**src/rtl/shreg_pkg.sv**
```systemverilog
// Shared types and helpers for the divider's multi-mode shift register.
package shreg_pkg;

  typedef enum logic [1:0] {
    SHREG_HOLD = 2'b00,
    SHREG_LOAD = 2'b01,
    SHREG_SHL  = 2'b10,
    SHREG_SHR  = 2'b11
  } shreg_mode_e;

  // Bits needed to hold a count of 0..width inclusive.
  function automatic int count_width(input int width);
    return $clog2(width + 1);
  endfunction

endpackage

```
**src/rtl/shift_counter.sv**
```systemverilog
// Saturating up-counter with registered at-max flag; clear beats increment.
module shift_counter #(
  parameter int MAX = 16,
  parameter int CW  = $clog2(MAX + 1)
) (
  input  logic          clk,
  input  logic          rst,
  input  logic          clear,
  input  logic          increment,
  output logic [CW-1:0] count,
  output logic          at_max
);

  logic [CW-1:0] count_nxt;

  function automatic logic [CW-1:0] sat_inc(input logic [CW-1:0] c);
    return (c == CW'(MAX)) ? c : c + 1'b1;
  endfunction

  always_comb begin
    count_nxt = count;
    if (clear)
      count_nxt = '0;
    else if (increment)
      count_nxt = sat_inc(count);
  end

  // at_max is registered from the next count so it lines up with count
  always_ff @(posedge clk) begin
    if (rst) begin
      count  <= '0;
      at_max <= 1'b0;
    end else begin
      count  <= count_nxt;
      at_max <= (count_nxt == CW'(MAX));
    end
  end

endmodule

```
**src/rtl/shift_register_n.sv**
```systemverilog
// Multi-mode register (hold/load/shift left/shift right) with a saturating shift counter.
// Build option SHREG_ROTATE_EN: arith=1 in shift-left mode rotates instead of using serial_in.
module shift_register_n
  import shreg_pkg::*;
#(
  parameter int              WIDTH       = 16,
  parameter logic [WIDTH-1:0] RESET_VALUE = '0,
  localparam int             CW          = count_width(WIDTH)
) (
  input  logic             clk,
  input  logic             rst,
  input  logic [1:0]       mode,
  input  logic [WIDTH-1:0] input_data,
  input  logic             serial_in,
  input  logic             arith,
  input  logic             clr_count,
  output logic [WIDTH-1:0] output_data,
  output logic             shift_out,
  output logic [CW-1:0]    shift_count,
  output logic             done
);

  shreg_mode_e      mode_e;
  logic [WIDTH-1:0] data_nxt;
  logic             sout_nxt;
  logic             is_shift;
  logic             cnt_clear;

  assign mode_e    = shreg_mode_e'(mode);
  assign is_shift  = (mode_e == SHREG_SHL) || (mode_e == SHREG_SHR);
  assign cnt_clear = clr_count || (mode_e == SHREG_LOAD);

  always_comb begin
    data_nxt = output_data;
    sout_nxt = shift_out;
    case (mode_e)
      SHREG_LOAD: data_nxt = input_data;
      SHREG_SHL: begin
`ifdef SHREG_ROTATE_EN
        data_nxt = {output_data[WIDTH-2:0], arith ? output_data[WIDTH-1] : serial_in};
`else
        data_nxt = {output_data[WIDTH-2:0], serial_in};
`endif
        sout_nxt = output_data[WIDTH-1];
      end
      SHREG_SHR: begin
        data_nxt = {arith ? output_data[WIDTH-1] : serial_in, output_data[WIDTH-1:1]};
        sout_nxt = output_data[0];
      end
      default: ;
    endcase
  end

  always_ff @(posedge clk) begin
    if (rst) begin
      output_data <= RESET_VALUE;
      shift_out   <= 1'b0;
    end else begin
      output_data <= data_nxt;
      shift_out   <= sout_nxt;
    end
  end

  shift_counter #(
    .MAX (WIDTH),
    .CW  (CW)
  ) u_counter (
    .clk       (clk),
    .rst       (rst),
    .clear     (cnt_clear),
    .increment (is_shift),
    .count     (shift_count),
    .at_max    (done)
  );

endmodule

```
**config.mk**
```make
export PLATFORM = asap7
export DESIGN_NAME = shift_register_n
export DESIGN_NICKNAME = d
export VERILOG_FILES = /design/src/rtl/shreg_pkg.sv /design/src/rtl/shift_counter.sv /design/src/rtl/shift_register_n.sv
export SDC_FILE = /design/constraint.sdc
export NUM_CORES = 1
export LEC_CHECK = 0
export BUFFER_PORTS_ARGS = -buffer_cell BUFx4_ASAP7_75t_R
export CORE_MARGIN = 1
export CORE_UTILIZATION = 56
export CORNER = BC
export CTS_CLUSTER_DIAMETER = 10
export DETAILED_ROUTE_END_ITERATION = 6
export PLACE_DENSITY_LB_ADDON = 0.12
export SYNTH_ARGS = -nofsm -noshare
export SYNTH_HDL_FRONTEND = slang
export SYNTH_SLANG_ARGS = --single-unit
```
**constraint.sdc**
```tcl
# times in ps, capacitances in fF
create_clock -name clk -period 390 [get_ports clk]
set_input_delay 78 -clock clk [delete_from_list [all_inputs] [get_ports clk]]
set_output_delay 78 -clock clk [all_outputs]
set_load 3 [all_outputs]
```
* Yosys cells after proc, flatten, opt, wreduce, memory -nomap -nowiden
Cells that the tools add are included.
** Storage, ports and cells
- Flip-flop bits (word level) :: 23
- Bits of input ports :: 23
- Output and inout bits :: 23
- Logic and storage cells :: 23
** Operators by class
- Add/sub/neg operators :: 1
- Equal/unequal tests :: 6
- Mux-type cells :: 6
- Reduce and logical (&&, ||, !) cells :: 5
** Operators by type and width (count)
- $pmux W16 S3 :: 1
- $mux W5 :: 3
- $eq A5 B5 Y1 const B :: 2
- $add A5 B1 Y5 const B :: 1
- $eq A2 B2 Y1 const B :: 2
- $reduce_bool A3 Y1 :: 1
- $eq A2 B1 Y1 const B :: 1
- $logic_or A1 B1 Y1 :: 2
- $ne A2 B2 Y1 const B :: 1
- $pmux W1 S2 :: 1
- $reduce_and A2 Y1 :: 1
- $reduce_bool A2 Y1 :: 1
- $mux W1 :: 1

* Logic depth before layout (Yosys ltp)
Gate-level depths: netlist (run 1).
- Depth after elaboration :: 5
- Gate-level depth with buffers :: 6
- Gate-level depth less buffers :: 5

* By module
Synthesis (run 1) repeated with hierarchy kept, for this count alone.
** Unflattened totals
- Cell total of the unflattened synthesis :: 167
- Area, all modules :: 19.362 um^2
** By module, submodules not included
- shift_register_n :: instances 1, cells an instance 137, area an instance 15.455 um^2, seq. area each 4.957 um^2
- shift_counter :: instances 1, cells an instance 30, area an instance 3.907 um^2, seq. area each 1.750 um^2

* Least setup slack after synthesis (run 1)
No wires, ideal clock.
- Path type :: input port to flip-flop
- Start :: input port mode[1]
- End :: register u_counter.at_max
- Setup time :: 15.4 ps
- Data arrival time :: 175.4 ps
- Required time :: 374.6 ps
- Slack :: 199.2 ps
- Stages :: 5
- Buffers on the path :: 1
- Cells stage by stage :: BUFx6f -> AND3x1 -> AND2x2 -> XNOR2x2 -> AND4x2
** Between the ends
- Cells in the longest elaborated chain, start to end :: 5
- Elaborated cells between the ends (all ways) :: 8
- Those cells by class :: 4 x eq/ne; 2 x mux; 2 x reduce/logical
** RTL lines
- from (decl) :: line shift_register_n.sv:12 : input logic [1:0] mode,
- $eq A2 B2 Y1 :: line shift_register_n.sv:30 : assign is_shift = (mode_e == SHREG_SHL) || (mode_e == SHREG_SHR);
- $logic_or A1 B1 Y1 :: line shift_register_n.sv:30
- $mux W5 :: line shift_counter.sv:24 : else if (increment)
- $mux W5 * :: line shift_counter.sv:22 : if (clear)
- $eq A5 B5 Y1 * :: line shift_counter.sv:35 : at_max <= (count_nxt == CW'(MAX));
- to (signal assigned) :: line shift_counter.sv:35
- to (decl) :: line shift_counter.sv:11 : output logic at_max
Every way passes the cells marked *; elsewhere a longest branch is shown, timed or not.
A chain may end at the register's enable or synchronous reset.

* Worst setup path after layout (run 1)
- Start :: register u_counter.count[0]
- End :: output port shift_count[0]
** RTL lines
- from (decl) :: line shift_counter.sv:10 : output logic [CW-1:0] count,
- from (signal assigned) :: line shift_counter.sv:34 : count <= count_nxt;
- to (decl) :: line shift_register_n.sv:19 : output logic [CW-1:0] shift_count,
No word-level cell between the ends.

==> results of run 1 <==
-- cell usage after synthesis (all sizes together) (4+ instances only) --
| cell | number |
|---|---|
| INV | 43 |
| AO221 | 15 |
| DFFHQN | 23 |
| AO21 | 17 |
| AND4 | 4 |
| BUF | 10 |
| OA211 | 4 |
| OR3 | 4 |
| AOI21 | 16 |
| NAND2 | 4 |
| AND2 | 20 |
-- through the flow --
stage | setup WS (ps) | util (%) | instances | total power, mW
floorplan | 199.2 | - | 171 | 0.1462
global placement | 157.3 | 73.83 | 248 | 0.1657
detailed placement | 155.9 | 73.83 | 248 | 0.1662
CTS | 183.9 | 74.71 | 252 | 0.2048
global route | 178.1 | 74.71 | 252 | 0.2098
finish | 184.1 | 74.71 | 252 | 0.2043
-- sequential cells by signal, indices dropped and copies added, names as in the netlist --
signal / flops
output_data: 16
u_counter.count: 5
shift_out: 1
u_counter.at_max: 1
-- routing by layer --
| metal | global-route usage [%] | vias up | wire length [um] |
|---|---|---|---|
| M7 | 0 | - | 0 |
| M4 | 3.857 | 28 | 44 |
| M2 | 16.86 | 786 | 130 |
| M3 | 15.80 | 114 | 181 |
| M1 | - | 641 | - |
| M5 | 3.357 | 0 | 17 |
| M6 | 0 | 0 | 0 |
-- power by group --
group	switching [mW]	internal (mW)
clock	0.0276	0.0138
combinational	0.0278	0.0337
sequential	0.00627	0.0952
total	0.0616	0.143
-- tightest hold or removal path: stages (launching register included) --
cell      delay [ps]
DFFHQNx1          38
INVx1              7
OA211x2           21
-- placed cells by master (no fill, tap or decap) --
cell      count
AO221x1      15
INVx1        41
BUFx2         4
BUFx4        45
OA21x2        1
AND2x4        1
OAI21x1       1
INVx2         1
OR3x1         4
NAND2x1       4
AO21x1       17
XNOR2x2       3
OA211x2       4
AND4x1        3
AND2x2       19
OR4x1         1
DFFHQNx1     23
AND3x1        2
AND4x2        1
NOR2x1        3
INVx4         1
AOI21x1      16
-- worst max path at each step --
stage / from / to / slack (ps) / cells past startpoint
finish: u_counter.count[0]$_SDFF_PP0_ / shift_count[0] / 184 / 2
global route: u_counter.count[0]$_SDFF_PP0_ / shift_count[0] / 178 / 2
CTS: u_counter.count[0]$_SDFF_PP0_ / shift_count[0] / 184 / 2
detailed placement: mode[0] / u_counter.at_max$_SDFF_PP0_ / 156 / 4
global placement: mode[0] / u_counter.at_max$_SDFF_PP0_ / 157 / 4
floorplan: mode[1] / u_counter.at_max$_SDFF_PP0_ / 199 / 5
-- cell families (layout without fill, tap and decap cells) --
| family | after synthesis | in the layout | synth area share (%) |
|---|---|---|---|
| xor gates and xnor gates | 3 | 3 | 2.448 |
| and+or+nand+nor | 38 | 38 | 17.66 |
| DFF | 23 | 23 | 34.12 |
| buffers and inverters | 53 | 92 | 14.09 |
| AOI/OAI and AO/OA | 54 | 54 | 31.68 |
-- final cells by class --
class                           count  area [sq um]  area share (%)
Timing Repair Buffer               45         4.593           18.42
Clock buffer                        4        0.2916           1.170
Tap cell                           42         1.225           4.912
Inverter                           43         1.939           7.778
Sequential cell                    23         6.707           26.90
Multi-Input combinational cell     95         10.18           40.82
==> summary.md, run 1 <==
| Metric | Value |
|---|---|
| Status | complete, no violations |
| Peak Freq | 4.857 GHz |
| IO buf count | 45 |
| Synth Flop Type | DFFHQNx1 |
| Slowest stage cell, crit path | DFFHQNx1 |
| Crit Path Category | reg2out |
| Total Routing Usage GR | 8.120% |
| WHS Endpoint | shift_out$_SDFFE_PP0P_ |
| WL final | 373 um |
| FF-to-FF path depth | 5 |
| Reg-to-reg critical path endpoint | u_counter.at_max$_SDFF_PP0_ |
| CORE AREA | 33.37 sq um |
| Design area | 24.93 sq um |
| Largest net degree at the start of global routing | 28 |
| Hpwl dp | 286.1 um |
| FF+latch count, synth | 23 |
| RSZ-0062 raised after global routing | no |
| Syn_area_per_cell | 0.1149 sq um |
| Diodes inserted | 0 |
| Full die area | 62.79 sq um |
| Vias in the first global route | 1539 |
| Post-CTS Setup Inserts | 0 |
| Placed Instance Area | 24.64 sq um |
| Drt pass-1 iters | 4 |
| Synth Instances | 171 |
| Final setup vio count | 0 |
| Worst hold slack | 52.67 ps |
| Synth top area share | 34.12% |
| Share of layout cells above drive strength 1 | 38.10% |
| Num rows | 21 |
| Via density | 6.226 |
| Reg2reg start | u_counter.count[0]$_SDFF_PP0_ |
| R2r setup slk | 228 ps |
| H-tree depth | 1 |
| Routability congestion estimate | 0.4798 |
| Initial DRC count | 55 |
| Global-route wire length before repair | 644 um |
| Total CTS buffers | 3 |
| Hold Path Depth | 2 |
| CP delay by family, top | flip-flops |
| # resized after CTS | 0 |
| Filler cells | 196 |
| CP Capture Type | output port |
| DRC Markers | 0 |
| CTS tree | done |
| Max incr delay on CP | 52 ps |
| Buf/Inv on CP | 2 |
| Largest area contributor in the netlist | DFFHQNx1 |
| Final period utilization | 52.79% |
| Syn nets | 194 |
| Post-Route Setup TNS | 0 ps |
| Tightest Hold Check Type | reg2reg |
| Yosys warning count | 1 |
| GRT Residual Overflow | 0 |
| Antenna viol nets, final | 0 |
| TritonCTS Sinks | 23 |
| Area Growth Syn to Fin | 26.85% |
| Min Tclk post-route | 205.9 ps |
| Starting Density | 58.89% |
| Critical Path, Cell by Cell | INVx1 > BUFx4 |
| PD cells | 8193 nW/um^2 |
| P_leak | 14.18 nW |
| CTS root buffer | BUFx2 |
| Nets@finish | 234 |
| Clock slew at reported path FFs | 29 ps |
| Clock skew | 2.455 ps |
| CP required | 312 ps |
| Cts hold-fix bufs | 0 |
| Cell Area, Synth | 19.65 sq um |
| Worst Setup Start Kind | flip-flop |
| Final hold vios | 0 |
| Max VDD drop | 4.798 mV |
| I/O Pins | 46 |
| Routed len/inst | 1.480 um |
| Slew Viols, Final | 0 |
| Largest cells by area after synthesis | DFFHQNx1 34%, AO221x1 11%, AOI21x1 9.5% |
| Sequential share of the synthesized area | 34.12% |
| Min-delay src | shift_out$_SDFFE_PP0P_ |
| Critical path peak fanout | 5 |
| Slew margin rel. | 68.67% |
| FFs w/ async S/R, synth | 0% |
| Die H | 7.924 um |
| Slew @ Worst Pin | 100.2 ps |
| Via count | 1569 |
| Skew-Pair Late Insertion Delay | 36 ps |
| Unique cell type count in the Yosys netlist | 23 |
| Maximum clock insertion buffer count | 2 |
| WP data arrival | 128 ps |
| Die width | 7.924 um |
| Max_cap viols | 0 |
No activity file was read; power rests on OpenSTA's default activity.
==> inputs of run 2 (changes only) <==
--- a/config.mk
+++ b/config.mk
@@ -7,7 +7,7 @@
 export LEC_CHECK = 0
 export BUFFER_PORTS_ARGS = -buffer_cell BUFx4_ASAP7_75t_R
 export CORE_MARGIN = 1
-export CORE_UTILIZATION = 56
+export CORE_UTILIZATION = 52
 export CORNER = BC
 export CTS_CLUSTER_DIAMETER = 10
 export DETAILED_ROUTE_END_ITERATION = 6
==> constraint.sdc (replaced) <==
# times in ps, capacitances in fF
create_clock -name clk -period 215 [get_ports clk]
set_input_delay 43 -clock clk [delete_from_list [all_inputs] [get_ports clk]]
set_output_delay 43 -clock clk [all_outputs]
set_load 3 [all_outputs]
==> summary.md, run 2 (synthesis results as in run 1) <==
| Metric | Value |
|---|---|
| Status | complete, no violations |
| Worst hold slack | 20.39 ps (-32.29 ps) |
| R2r setup slk | 50 ps (-178 ps) |
| Global-route wire length before repair | 674 um (+4.7%) |
| Max incr delay on CP | 53 ps (about the same) |
| Fin worst setup slack | 42.47 ps (-141.6 ps) |
| Max_cap viols | 0 (unchanged) |
| Antenna viol nets, final | 0 (unchanged) |
| Starting Density | 54.22% (-4.7 points) |
| DP Worst Slack | 31.98 ps (-123.9 ps) |
| Maximum clock insertion buffer count | 2 (unchanged) |
| I/O Pins | 46 (unchanged) |
| Vias in the first global route | 1569 (+1.9%) |
| Reg2reg start | u_counter.count[0]$_SDFF_PP0_ |
| Routability congestion estimate | 0.4917 (+2.5%) |
| Filler cells | 217 (+11%) |
| Routed len/inst | 1.547 um (+4.5%) |
| Hold Path Depth | 3 (+1) |
| Full die area | 66.37 sq um (+5.7%) |
| Post-Route Setup TNS | 0 ps (unchanged) |
| Slew @ Worst Pin | 64.72 ps (-35.53 ps) |
| M4 WL | 39 um (-11%) |
| Final period utilization | 80.24% |
| Critical path peak fanout | 5 (unchanged) |
| Total CTS buffers | 3 (unchanged) |
| Min Tclk post-route | 172.5 ps |
| Tightest Hold Check Type | in2reg |
| Diodes inserted | 0 (unchanged) |
| Via density | 6.113 (-1.8%) |
| Final hold vios | 0 (unchanged) |
| Total Routing Usage GR | 7.679% (-0.44 points) |
| Placed Instance Area | 24.93 sq um (+1.2%) |
| Largest Register | output_data |
| Peak Freq | 5.796 GHz |
| Layout Cells excl Fill | 256 (+1.6%) |
| Power Total | 400.3 uW (+96%) |
| Max FFs per register | 16 (unchanged) |
| Share of layout cells above drive strength 1 | 38.68% (+0.58 points) |
| Crit path from | u_counter.count[0]$_SDFF_PP0_ |
| M3 WL post-DR | 185 um (+2.2%) |
| Drt pass-1 iters | 4 (unchanged) |
| Design area | 25.38 sq um (+1.8%) |
| Nets@finish | 236 (+0.85%) |
| H-tree depth | 1 (unchanged) |
| WL final | 396 um (+6.2%) |
| Clock power frac | 25.7% (+5.5 points) |
| Min-delay src | input_data[7] |
| Initial DRC count | 67 (+22%) |
| CP required | 172 ps (-140 ps) |
| Clock skew | 3.453 ps (+0.9985 ps) |
| GRT Residual Overflow | 0 (unchanged) |
| Die H | 8.147 um (+2.8%) |
| CTS root buffer | BUFx2 |
| IO buf count | 45 (unchanged) |
| CP delay by family, top | flip-flops |
| Cts hold-fix bufs | 0 (unchanged) |
| CORE AREA | 36.25 sq um (+8.6%) |
| Int Pwr | 285.6 uW (+100%) |
| Logic pwr share | 28.3% (-1.8 points) |
| CTS tree | done |
| Worst Setup Start Kind | flip-flop |
| Post-CTS Setup Inserts | 0 (unchanged) |
| Commonest non-fill, non-tap cell in the layout | BUFx4 |
| Top Registers | output_data: 16 flops, u_counter.count: 5 flops |
| Clock slew at reported path FFs | 31 ps (+3 ps) |
| P_leak | 14.56 nW (+2.7%) |
| DRC Markers | 0 (unchanged) |
| Buf/Inv on CP | 2 (unchanged) |
| CP Capture Type | output port |
| WHS Endpoint | output_data[7]$_SDFFE_PP0P_ |
| PD cells | 15770 nW/um^2 (+92%) |
| Commonest non-fill, non-tap cells in the layout | 45 x BUFx4, 41 x INVx1, 23 x DFFHQNx1 |
| Placed cell count | 252 (+1.6%) |
| Area Growth Syn to Fin | 29.15% |
| Die width | 8.147 um (+2.8%) |
| Crit Path Category | reg2out |
| WL M2 | 147 um (+13%) |
| Num rows | 22 (+4.8%) |
| Via count | 1565 (-0.25%) |
| WP data arrival | 130 ps (+2 ps) |
| Sw frac | 28.65% (-1.5 points) |
| Final core occ | 70.03% (-4.7 points) |
| FF-to-FF path depth | 5 (unchanged) |
| Largest net degree at the start of global routing | 28 (unchanged) |
| RSZ-0062 raised after global routing | no |
| Slew margin rel. | 79.78% (+11 points) |
| Slew Viols, Final | 0 (unchanged) |
| Critical Path, Cell by Cell | INVx1 > BUFx4 |
| Slowest stage cell, crit path | DFFHQNx1 |
| Reg power frac | 46.0% (-3.7 points) |
| Skew-Pair Late Insertion Delay | 37 ps (about the same) |
| Hpwl dp | 308.4 um (+7.8%) |
| TritonCTS Sinks | 23 (unchanged) |
| Final setup vio count | 0 (unchanged) |
| Max VDD drop | 4.267 mV (-11%) |
| Sw Pwr | 114.7 uW (+86%) |
| # resized after CTS | 0 (unchanged) |
| Reg-to-reg critical path endpoint | u_counter.at_max$_SDFF_PP0_ |
-- run 2: cell types whose count changed in the layout (fill, tap and decap cells not counted), sizes merged --
cell,previous run,this run
BUF,49,51
-- run 2: power by group through the flow --
stage / Sequential, mW / Clock (mW) / Combinational, mW
2_1_floorplan: 0.188 / 0 / 0.0771
3_3_place_gp: 0.190 / 0 / 0.113
3_5_place_dp: 0.190 / 0 / 0.114
4_1_cts: 0.184 / 0.105 / 0.114
5_1_grt: 0.185 / 0.108 / 0.118
6_report: 0.184 / 0.103 / 0.113
-- run 2: how the worst max path moves through the flow --
stage | to | slack (ps) | depth (start not counted)
floorplan | u_counter.at_max$_SDFF_PP0_ | 56 | 5
global placement | u_counter.at_max$_SDFF_PP0_ | 33 | 5
detailed placement | output_data[15]$_SDFFE_PP0P_ | 32 | 6
CTS | shift_count[0] | 42 | 2
global route | shift_count[0] | 38 | 2
finish | shift_count[0] | 42 | 2
-- run 2: final cells by class --
class	instances	area, sq um	share of cell area (%)
Multi-Input combinational cell	95	10.18	40.09
Inverter	43	1.939	7.639
Timing Repair Buffer	47	4.826	19.01
Sequential cell	23	6.707	26.42
Clock buffer	4	0.4520	1.781
Tap cell	44	1.283	5.055
-- run 2: layer usage --
layer | up-vias | track usage (%) | part of all wire (%)
M1 | 645 | - | -
M2 | 780 | 16.61 | 37
M3 | 113 | 14.92 | 47
M4 | 27 | 2.663 | 9.8
M5 | 0 | 3.444 | 6.1
M6 | 0 | 0 | 0
M7 | - | 0 | 0
-- run 2: worst reg2reg max path: stages (launching register included) --
cell and delay, ps:
DFFHQNx1 53, NOR2x1 17, AND3x1 25, AND2x2 18, XNOR2x2 21, AND4x2 25
==> inputs of run 3 (changes only) <==
--- a/config.mk
+++ b/config.mk
@@ -7,7 +7,7 @@
 export LEC_CHECK = 0
 export BUFFER_PORTS_ARGS = -buffer_cell BUFx4_ASAP7_75t_R
 export CORE_MARGIN = 1
-export CORE_UTILIZATION = 52
+export CORE_UTILIZATION = 47
 export CORNER = BC
 export CTS_CLUSTER_DIAMETER = 10
 export DETAILED_ROUTE_END_ITERATION = 6
==> constraint.sdc (replaced) <==
# times in ps, capacitances in fF
create_clock -name clk -period 150 [get_ports clk]
set_input_delay 30 -clock clk [delete_from_list [all_inputs] [get_ports clk]]
set_output_delay 30 -clock clk [all_outputs]
set_load 3 [all_outputs]
==> summary.md, run 3 (synthesis results as in run 1) <==
| Metric | Value |
|---|---|
| Critical path peak fanout | 3 (-2) |
| Clock power frac | 19.6% (-6.1 points) |
| Total CTS buffers | 3 (unchanged) |
| GRT Residual Overflow | 0 (unchanged) |
| Maximum clock insertion buffer count | 2 (unchanged) |
| CP required | 181 ps (+9 ps) |
| Num rows | 23 (+4.5%) |
| Design area | 27.13 sq um (+6.9%) |
| TritonCTS Sinks | 23 (unchanged) |
| Largest net degree at the start of global routing | 18 (-36%) |
| WL final | 433 um (+9.3%) |
| Share of layout cells above drive strength 1 | 44.35% (+5.7 points) |
| CORE AREA | 39.91 sq um (+10%) |
| Routed len/inst | 1.569 um (+1.4%) |
| Starting Density | 49.25% (-5.0 points) |
| Vias in the first global route | 1597 (+1.8%) |
| WL M2 | 163 um (+11%) |
| Area Growth Syn to Fin | 38.06% |
| CTS tree | done |
| Hold Path Depth | 3 (unchanged) |
| Die H | 8.466 um (+3.9%) |
| PD cells | 20160 nW/um^2 (+28%) |
| Die width | 8.466 um (+3.9%) |
| Via density | 6.178 (+1.1%) |
| Total Routing Usage GR | 7.806% (+0.13 points) |
| Status | finished with violations |
| Peak Freq | 6.544 GHz |
| Max FFs per register | 16 (unchanged) |
| Crit Path Category | reg2reg |
| Top Registers | output_data: 16 flops, u_counter.count: 5 flops |
| Logic pwr share | 32.3% (+4.0 points) |
| WHS Endpoint | output_data[13]$_SDFFE_PP0P_ |
| Critical Path, Cell by Cell | BUFx3 > AND4x1 > OR3x1 > OA211x2 > AND4x2 |
| Hpwl dp | 337.9 um (+9.6%) |
| Final core occ | 67.99% (-2.0 points) |
| P_leak | 16.50 nW (+13%) |
| Layout Cells excl Fill | 276 (+7.8%) |
| Worst Setup Start Kind | flip-flop |
| Reg2reg start | u_counter.count[1]$_SDFF_PP0_ |
| Cts hold-fix bufs | 0 (unchanged) |
| CTS root buffer | BUFx2 |
| Commonest non-fill, non-tap cells in the layout | 41 x BUFx4, 40 x INVx1, 23 x DFFHQNx1 |
| CP Capture Type | flip-flop |
| Placed cell count | 266 (+5.6%) |
| DRC Markers | 0 (unchanged) |
| Fin worst setup slack | -2.806 ps (-45.28 ps) |
| Clock skew | 2.848 ps (-0.6052 ps) |
| IO buf count | 45 (unchanged) |
| Antenna viol nets, final | 0 (unchanged) |
| Reg power frac | 48.1% (+2.1 points) |
| Final period utilization | 101.9% |
| Tightest Hold Check Type | in2reg |
| Global-route wire length before repair | 704 um (+4.5%) |
| Worst hold slack | 8.242 ps (-12.15 ps) |
| I/O Pins | 46 (unchanged) |
| RSZ-0062 raised after global routing | yes |
| FF-to-FF path depth | 5 (unchanged) |
| Slew margin rel. | 81.78% (+2.0 points) |
| Commonest non-fill, non-tap cell in the layout | BUFx4 |
| Sw Pwr | 164.4 uW (+43%) |
| Placed Instance Area | 26.16 sq um (+4.9%) |
| Slowest stage cell, crit path | DFFHQNx1 |
| Clock slew at reported path FFs | 29 ps (-2 ps) |
| M4 WL | 38 um (-2.6%) |
| Diodes inserted | 0 (unchanged) |
| Slew Viols, Final | 0 (unchanged) |
| Slew @ Worst Pin | 58.31 ps (-6.403 ps) |
| Max incr delay on CP | 48 ps (-5 ps) |
| Nets@finish | 254 (+7.6%) |
| Via count | 1705 (+8.9%) |
| WP data arrival | 184 ps (+54 ps) |
| Max_cap viols | 0 (unchanged) |
| Drt pass-1 iters | 3 (-1) |
| Sw frac | 30.04% (+1.4 points) |
| Routability congestion estimate | 0.5203 (+5.8%) |
| Skew-Pair Late Insertion Delay | 36 ps (about the same) |
| Max VDD drop | 6.014 mV (+41%) |
| R2r setup slk | -3 ps (-53 ps) |
| Final setup vio count | 3 (+3) |
| Full die area | 71.67 sq um (+8.0%) |
| Initial DRC count | 44 (-34%) |
| Min-delay src | input_data[13] |
| Int Pwr | 382.7 uW (+34%) |
| M3 WL post-DR | 204 um (+10%) |
| Final hold vios | 0 (unchanged) |
| Largest Register | output_data |
| Reg-to-reg critical path endpoint | u_counter.at_max$_SDFF_PP0_ |
| H-tree depth | 1 (unchanged) |
| Min Tclk post-route | 152.8 ps |
| Failing checks | setup timing |
## run 3: cell types whose count changed in the layout (fill, tap and decap cells not counted)
cell and change:
AND3x2 +1, INVx3 +1, BUFx12 -1, BUFx4f +2, INVx1 -1, BUFx6f +4
BUFx4 -4, AND3x1 -1, BUFx2 +1, BUFx3 +16
## run 3: worst max path at each step
stage / startpoint / endpoint / depth (start not counted)
6_report: u_counter.count[1]$_SDFF_PP0_ / u_counter.at_max$_SDFF_PP0_ / 5
5_1_grt: u_counter.count[1]$_SDFF_PP0_ / u_counter.at_max$_SDFF_PP0_ / 5
4_1_cts: u_counter.count[1]$_SDFF_PP0_ / u_counter.at_max$_SDFF_PP0_ / 5
3_5_place_dp: u_counter.count[1]$_SDFF_PP0_ / u_counter.at_max$_SDFF_PP0_ / 5
3_3_place_gp: u_counter.count[1]$_SDFF_PP0_ / u_counter.at_max$_SDFF_PP0_ / 5
2_1_floorplan: u_counter.count[0]$_SDFF_PP0_ / u_counter.at_max$_SDFF_PP0_ / 5
## run 3: power groups by stage
stage | sequential, mW | clock [mW] | combinational [mW]
global placement | 0.272 | 0 | 0.173
global route | 0.265 | 0.116 | 0.184
detailed placement | 0.272 | 0 | 0.174
finish | 0.263 | 0.107 | 0.177
floorplan | 0.270 | 0 | 0.110
CTS | 0.264 | 0.108 | 0.174
## run 3: metal layers
metal  share of wire, %  vias to the layer above  GRT usage, %
M7                    0                        -             0
M6                    0                        0             0
M5                  6.2                        0         3.655
M4                  8.8                       28         2.641
M3                   47                       96         15.01
M2                   38                      900         16.98
M1                    -                      681             -
## run 3: repair_timing
action                                  4_1_cts  5_1_grt
endpoints found under the hold margin         0        0
endpoints found under the setup margin        5        8
setup buffers                                 4        3
pin swaps                                     2        3
gates resized for setup                       5        4
## run 3: critical path: cells and delay by family (launching register included)
kind / cells / cell delay (ps)
and+or+nand+nor: 3 / 62
AOI/OAI and AO/OA: 1 / 20
buffers and inverters: 1 / 17
DFF: 1 / 48
## run 3: final cells by class
| type | count | area [sq um] |
|---|---|---|
| Clock buffer | 4 | 0.2916 |
| Multi-Input combinational cell | 95 | 10.19 |
| Fill cell | 228 | 12.77 |
| Timing Repair Buffer | 65 | 6.634 |
| Tap cell | 46 | 1.341 |
| Sequential cell | 23 | 6.707 |
| Inverter | 43 | 1.968 |
## run 3: metrics by stage
stage / setup TNS, ps / power, mW / worst slack, ps
5_1_grt: -15.82 / 0.5638 / -5.686
3_5_place_dp: -47.70 / 0.4454 / -8.739
4_1_cts: -4.384 / 0.5458 / -4.384
2_1_floorplan: -11.71 / 0.3800 / -8.893
6_report: -3.994 / 0.5471 / -2.806
3_3_place_gp: -36.01 / 0.4441 / -5.538
